File: src/rtl/clock_pkg.sv
// clock_pkg -- shared constants and helpers for the time-of-day keeper.
//   SEC_MAX / MIN_MAX / HR_MAX : largest legal packed-BCD value per field
//   set_field_e                : encoding of the set_field request port
//   bcd_in_range()             : true when a packed-BCD byte has legal digits
//                                and does not exceed the given field maximum
package clock_pkg;

  localparam logic [7:0] SEC_MAX = 8'h59;
  localparam logic [7:0] MIN_MAX = 8'h59;
  localparam logic [7:0] HR_MAX  = 8'h23;

  typedef enum logic [1:0] {
    FIELD_SEC  = 2'd0,
    FIELD_MIN  = 2'd1,
    FIELD_HR   = 2'd2,
    FIELD_RSVD = 2'd3
  } set_field_e;

  // With both digits legal, packed BCD orders the same as its numeric
  // value, so a plain unsigned compare against the maximum is enough.
  function automatic logic bcd_in_range(input logic [7:0] value,
                                        input logic [7:0] max);
    return (value[7:4] <= 4'd9) && (value[3:0] <= 4'd9) && (value <= max);
  endfunction

endpackage

File: src/rtl/bcd_counter.sv
// bcd_counter -- two-digit packed-BCD counter, 00..MAX, with parallel load.
//   clk        : system clock
//   reset      : asynchronous active-low reset, clears the count to 00
//   inc        : advance by one this cycle (wraps MAX -> 00)
//   load       : overwrite with load_value; wins over inc
//   load_value : packed-BCD value to load
//   value      : current count, packed BCD
//   carry_out  : combinational, high when this cycle's inc wraps the count;
//                a load suppresses it so nothing ripples out of a loaded field
module bcd_counter #(
  parameter logic [7:0] MAX = 8'h59
) (
  input  logic       clk,
  input  logic       reset,
  input  logic       inc,
  input  logic       load,
  input  logic [7:0] load_value,
  output logic [7:0] value,
  output logic       carry_out
);

  logic [7:0] value_q;
  logic [7:0] value_d;
  logic       at_max;

  assign at_max = (value_q == MAX);

  always_comb begin
    value_d = value_q;
    if (load) begin
      value_d = load_value;
    end else if (inc) begin
      if (at_max) begin
        value_d = 8'h00;
      end else if (value_q[3:0] == 4'd9) begin
        value_d = {value_q[7:4] + 4'd1, 4'd0};
      end else begin
        value_d = {value_q[7:4], value_q[3:0] + 4'd1};
      end
    end
  end

  always_ff @(posedge clk or negedge reset) begin
    if (!reset) begin
      value_q <= 8'h00;
    end else begin
      value_q <= value_d;
    end
  end

  assign value     = value_q;
  assign carry_out = inc & ~load & at_max;

endmodule

File: src/rtl/time_keeper.sv
// time_keeper -- BCD hours:minutes:seconds keeper driven by an external 1 Hz
// square wave, with a single-field time-set port.
//   clk          : 50 MHz system clock, all state on its rising edge
//   reset        : asynchronous active-low reset
//   sec_clk      : 1 Hz square wave, asynchronous to clk
//   pause        : high drops second ticks (they are not queued)
//   set_valid    : time-set request
//   set_field    : 0 seconds, 1 minutes, 2 hours, 3 reserved
//   set_value    : packed-BCD value for the selected field
//   set_ready    : low only in the cycle after an accepted request
//   set_err      : one-cycle pulse when an accepted request is rejected
//   seconds_bcd / minutes_bcd / hours_bcd : current time, packed BCD
//   sec_pulse    : one-cycle pulse per applied second tick
module time_keeper
  import clock_pkg::*;
(
  input  logic       clk,
  input  logic       reset,
  input  logic       sec_clk,
  input  logic       pause,
  input  logic       set_valid,
  input  logic [1:0] set_field,
  input  logic [7:0] set_value,
  output logic       set_ready,
  output logic       set_err,
  output logic [7:0] seconds_bcd,
  output logic [7:0] minutes_bcd,
  output logic [7:0] hours_bcd,
  output logic       sec_pulse
);

  logic       s1_q, s2_q, s3_q;
  logic       tick;
  logic       set_ready_q, set_err_q, sec_pulse_q;
  logic       accept, set_ok;
  logic       load_sec, load_min, load_hr;
  logic [7:0] field_max;
  logic       sec_carry, min_carry, hr_carry_unused;
  set_field_e field;

  // Two-flop synchroniser plus a history flop for rising-edge detection.
  // s3 resets to 0 so a sec_clk already high at reset release still
  // produces exactly one tick.
  always_ff @(posedge clk or negedge reset) begin
    if (!reset) begin
      s1_q <= 1'b0;
      s2_q <= 1'b0;
      s3_q <= 1'b0;
    end else begin
      s1_q <= sec_clk;
      s2_q <= s1_q;
      s3_q <= s2_q;
    end
  end

  assign tick = s2_q & ~s3_q & ~pause;

  assign field  = set_field_e'(set_field);
  assign accept = set_valid & set_ready_q;

  always_comb begin
    field_max = SEC_MAX;
    case (field)
      FIELD_MIN: field_max = MIN_MAX;
      FIELD_HR:  field_max = HR_MAX;
      default:   field_max = SEC_MAX;
    endcase
  end

  assign set_ok   = accept & (field != FIELD_RSVD) & bcd_in_range(set_value, field_max);
  assign load_sec = set_ok & (field == FIELD_SEC);
  assign load_min = set_ok & (field == FIELD_MIN);
  assign load_hr  = set_ok & (field == FIELD_HR);

  // Carries ripple combinationally so 23:59:59 -> 00:00:00 in one tick; a
  // loaded field swallows any incoming carry and emits none.
  bcd_counter #(.MAX(SEC_MAX)) u_sec (
    .clk        (clk),
    .reset      (reset),
    .inc        (tick),
    .load       (load_sec),
    .load_value (set_value),
    .value      (seconds_bcd),
    .carry_out  (sec_carry)
  );

  bcd_counter #(.MAX(MIN_MAX)) u_min (
    .clk        (clk),
    .reset      (reset),
    .inc        (sec_carry),
    .load       (load_min),
    .load_value (set_value),
    .value      (minutes_bcd),
    .carry_out  (min_carry)
  );

  // Day rollover has no consumer.
  bcd_counter #(.MAX(HR_MAX)) u_hr (
    .clk        (clk),
    .reset      (reset),
    .inc        (min_carry),
    .load       (load_hr),
    .load_value (set_value),
    .value      (hours_bcd),
    .carry_out  (hr_carry_unused)
  );

  always_ff @(posedge clk or negedge reset) begin
    if (!reset) begin
      set_ready_q <= 1'b0;
      set_err_q   <= 1'b0;
      sec_pulse_q <= 1'b0;
    end else begin
      set_ready_q <= ~accept;
      set_err_q   <= accept & ~set_ok;
      sec_pulse_q <= tick;
    end
  end

  assign set_ready = set_ready_q;
  assign set_err   = set_err_q;
  assign sec_pulse = sec_pulse_q;

endmodule

File: config.mk
export PLATFORM = ihp-sg13g2
export DESIGN_NAME = time_keeper
export DESIGN_NICKNAME = d
export VERILOG_FILES = /design/src/rtl/clock_pkg.sv /design/src/rtl/bcd_counter.sv /design/src/rtl/time_keeper.sv
export SDC_FILE = /design/constraint.sdc
export NUM_CORES = 1
export LEC_CHECK = 0
export ABC_AREA = 1
export BUFFER_PORTS_ARGS = -buffer_cell sg13g2_buf_4
export CORE_MARGIN = 20
export CORE_UTILIZATION = 56
export CTS_BUF_LIST = sg13g2_buf_16
export CTS_CLUSTER_DIAMETER = 200
export DETAILED_ROUTE_END_ITERATION = 6
export PLACE_DENSITY_LB_ADDON = 0.3
export SLEW_MARGIN = 20
export SYNTH_ARGS = -nofsm -noshare
export SYNTH_HDL_FRONTEND = slang
export SYNTH_SLANG_ARGS = --single-unit
export TNS_END_PERCENT = 100
File: constraint.sdc
create_clock -name clk -period 1.7 [get_ports clk]
set_clock_uncertainty 0.1 [all_clocks]
set_input_delay 0.34 -clock clk [delete_from_list [all_inputs] [get_ports clk]]
set_output_delay 0.34 -clock clk [all_outputs]
set_load 0.005 [all_outputs]
==> impl_metrics.json <==
{
  "ir_worst_vdd_mv": 22.7,
  "min_path_cells": 0,
  "crit_required_ns": 1.63,
  "drv_cap": 0,
  "hold_viol_final": 0,
  "power_density_nw_per_um2": 641,
  "synth_top_cell_area_share_pct": 43.0,
  "syn_area_sq_um": 3410,
  "nNetsFinal": 336,
  "die_height_um": 118,
  "grt_max_degree": 9,
  "synthCells": 262,
  "hold_end": "s2_q",
  "relSlewSlack_pct": 84.8,
  "globalplace.congestion": 0.498,
  "switching_share_pct": 21.9,
  "io_pins": 42,
  "slew_violations": 0,
  "synth_most_common_cell": "nand2_1",
  "outcome": "finished clean",
  "finalCritPeriodShare_pct": 85.8,
  "clock.fmax_mhz": 686,
  "critPathCaptureType": "register",
  "max_stage_delay_ns": 0.26,
  "wl_um": 6890,
  "tritoncts": "done",
  "antenna_left": 0,
  "synth_area_leaders": "dfrbpq_1, nand2_1, nor2_1",
  "p_comb_share_pct": 18.9,
  "hp-start": "s1_q",
  "power_frac_seq_pct": 45.2,
  "power_switching_mw": 0.629,
  "reg2reg_to": "u_min.value[5]",
  "synth_ff_type": "dfrbpq_1",
  "finalSetupViolCount": 0,
  "synthTopCellsByCount": "nand2_1, nor2_1, dfrbpq_1",
  "cts-root-buf": "buf_16",
  "diodes": 0,
  "yosys.area.top_type": "dfrbpq_1",
  "detail_route.wl_per_cell_um": 21.5,
  "synth_area_per_cell_sq_um": 13.0,
  "die-area_sq_um": 13900,
  "areaGrowthSynthToFinish_pct": 31.1,
  "dr_wl_metal4_um": 237,
  "r2r_cells": 9,
  "drive_above_1_share_pct": 22.4,
  "rrSetupSlack_ns": 0.29,
  "wl_metal3_um": 3020,
  "crit_path_start_kind": "input pin",
  "vias": 1789,
  "power.clock.fraction_pct": 35.8,
  "place_area_sq_um": 4060,
  "drv_fanout": 0,
  "syn_nets": 277,
  "arrival_ns": 1.39,
  "h-tree-depth": 3,
  "setup.worst_path.class": "in2reg",
  "path_max_fanout": 6,
  "start_util_pct": 61.1,
  "rsz0062_at_grt": "false",
  "post-cts-setup-buffer-count": 0,
  "synth_seq_cells": 30,
  "numClockSinks": 30,
  "wirelength_metal2_um": 3640,
  "grt.overflow.total": 0,
  "cellLeakagePower_nw": 105,
  "clock_path_buffers": 2,
  "firstDrtPassIters": 4,
  "worstPathCellList": "buf_4 > inv_1 > nand2b_1 > nand2_1 > nand2_2 > nand2_2 > nand3_1 > nor2_2 > nor2_2 > a21oi_1 > nand2_1",
  "hold_path.class": "reg2reg",
  "n_tap_cell": 0,
  "ys_warn_count": 1,
  "fin_tns_setup_ns": 0,
  "p_int_mw": 2.24,
  "crit_path_top_delay_cell": "nand3_1",
  "clkTransAtPathRegs_ns": 0.02,
  "place_hpwl_um": 5350,
  "final_area_sq_um": 4480,
  "cts_hold_buf": 0,
  "grt_pass1_vias": 1798,
  "yosysUniqueCellTypes": 26,
  "final.min_clock_period_ns": 1.46,
  "first_iter_violations": 80,
  "worstSkewPairLatency_ns": 0.16,
  "cts.repair.resized": 0,
  "r2r-start": "u_sec.value[0]",
  "grt_pass1_wl_um": 11300,
  "num_rows": 19,
  "grt.total_usage_pct": 7.30,
  "ys_seq_area_share_pct": 43.0,
  "cts_buffers": 9,
  "portBuffers": 41,
  "chipWidth_um": 118,
  "worst_pin_slew_ns": 0.380,
  "coreArea_sq_um": 5580,
  "power.total_mw": 2.87,
  "antenna_found_initial": 0,
  "drc": 0,
  "vias_per_cell": 5.57,
  "crit_start": "set_value[6]"
}
[worst max-delay path by stage]
stage | endpoint | cells after the start
floorplan | u_sec.value[3] | 10
global placement | u_sec.value[3] | 12
detailed placement | u_sec.value[3] | 11
CTS | u_min.value[5] | 12
global route | u_min.value[5] | 9
finish | u_sec.value[3] | 11
[layout by cell type (no fill, tap or decap)]
| cell | count |
|---|---|
| inv_4 | 1 |
| a22oi_1 | 1 |
| nor2_2 | 5 |
| nor4_1 | 2 |
| nor2b_1 | 3 |
| nand3b_1 | 2 |
| o21ai_1 | 7 |
| xor2_1 | 3 |
| buf_1 | 10 |
| a21oi_2 | 1 |
| nor2_1 | 32 |
| nor3_2 | 1 |
| inv_1 | 27 |
| nand2_1 | 78 |
| nand3_1 | 20 |
| nor3_1 | 8 |
| xnor2_1 | 11 |
| nor2b_2 | 1 |
| nand2_2 | 10 |
| buf_4 | 41 |
| nand2b_1 | 3 |
| dfrbpq_1 | 30 |
| a21oi_1 | 8 |
| and2_1 | 1 |
| buf_16 | 9 |
| nand4_1 | 3 |
| inv_2 | 3 |
[power groups by stage]
stage	combinational (mW)	clock, mW	sequential [mW]
after global routing	0.611	1.07	1.32
after global placement	0.528	0	1.30
final	0.543	1.03	1.30
after detailed placement	0.540	0	1.30
after floorplan	0.273	0	1.27
after CTS	0.550	1.04	1.30
[layout make-up]
| class | count | area (sq um) |
|---|---|---|
| repair buffers | 51 | 668 |
| flip-flops and latches | 30 | 1470 |
| clock buffers | 9 | 408 |
| multi-input cells | 200 | 1750 |
| fillers | 236 | 1110 |
| inverters | 29 | 169 |
| clock inverters | 2 | 10.9 |
[metal layers]
layer | GRT usage [%] | part of all wire [%] | vias to the layer above
Metal4 | 0 | 3.4 | 0
Metal1 | - | - | 965
Metal5 | 0 | 0 | -
Metal3 | 10.9 | 44 | 42
Metal2 | 19.4 | 53 | 782
[metrics by stage]
stage          hold slack, ns  worst slack, ns  instances  util [%]
2_1_floorplan          0.0836            0.371        262         -
3_3_place_gp           0.0840            0.148        310      72.7
3_5_place_dp           0.0874            0.102        310      72.7
4_1_cts                0.0961            0.270        321      80.2
5_1_grt                 0.101            0.107        321      80.2
6_report               0.0947            0.241        321      80.2
[cell families (layout without fill, tap and decap cells)]
logic type             count (synthesis)  in the layout  synth area share [%]
AO/OA/AOI/OAI                         17             17                  4.73
XOR/XNOR                              14             14                  5.95
buffers and inverters                 32             91                  5.63
flip-flops                            30             30                  43.0
AND/OR/NAND/NOR                      169            169                  40.6
[critical path, delay by kind of cell]
family | cells | cell delay (ns)
buf+inv | 2 | 0.13
compound gates | 1 | 0.08
simple gates | 8 | 0.85
[flip-flops by register name (all words and copies together), names as in the netlist]
signal / flops
s2_q: 1
sec_pulse: 1
s1_q: 1
s3_q: 1
u_min.value: 8
u_sec.value: 8
set_err: 1
u_hr.value: 8
set_ready: 1
Power figures use the tool's default switching activity.
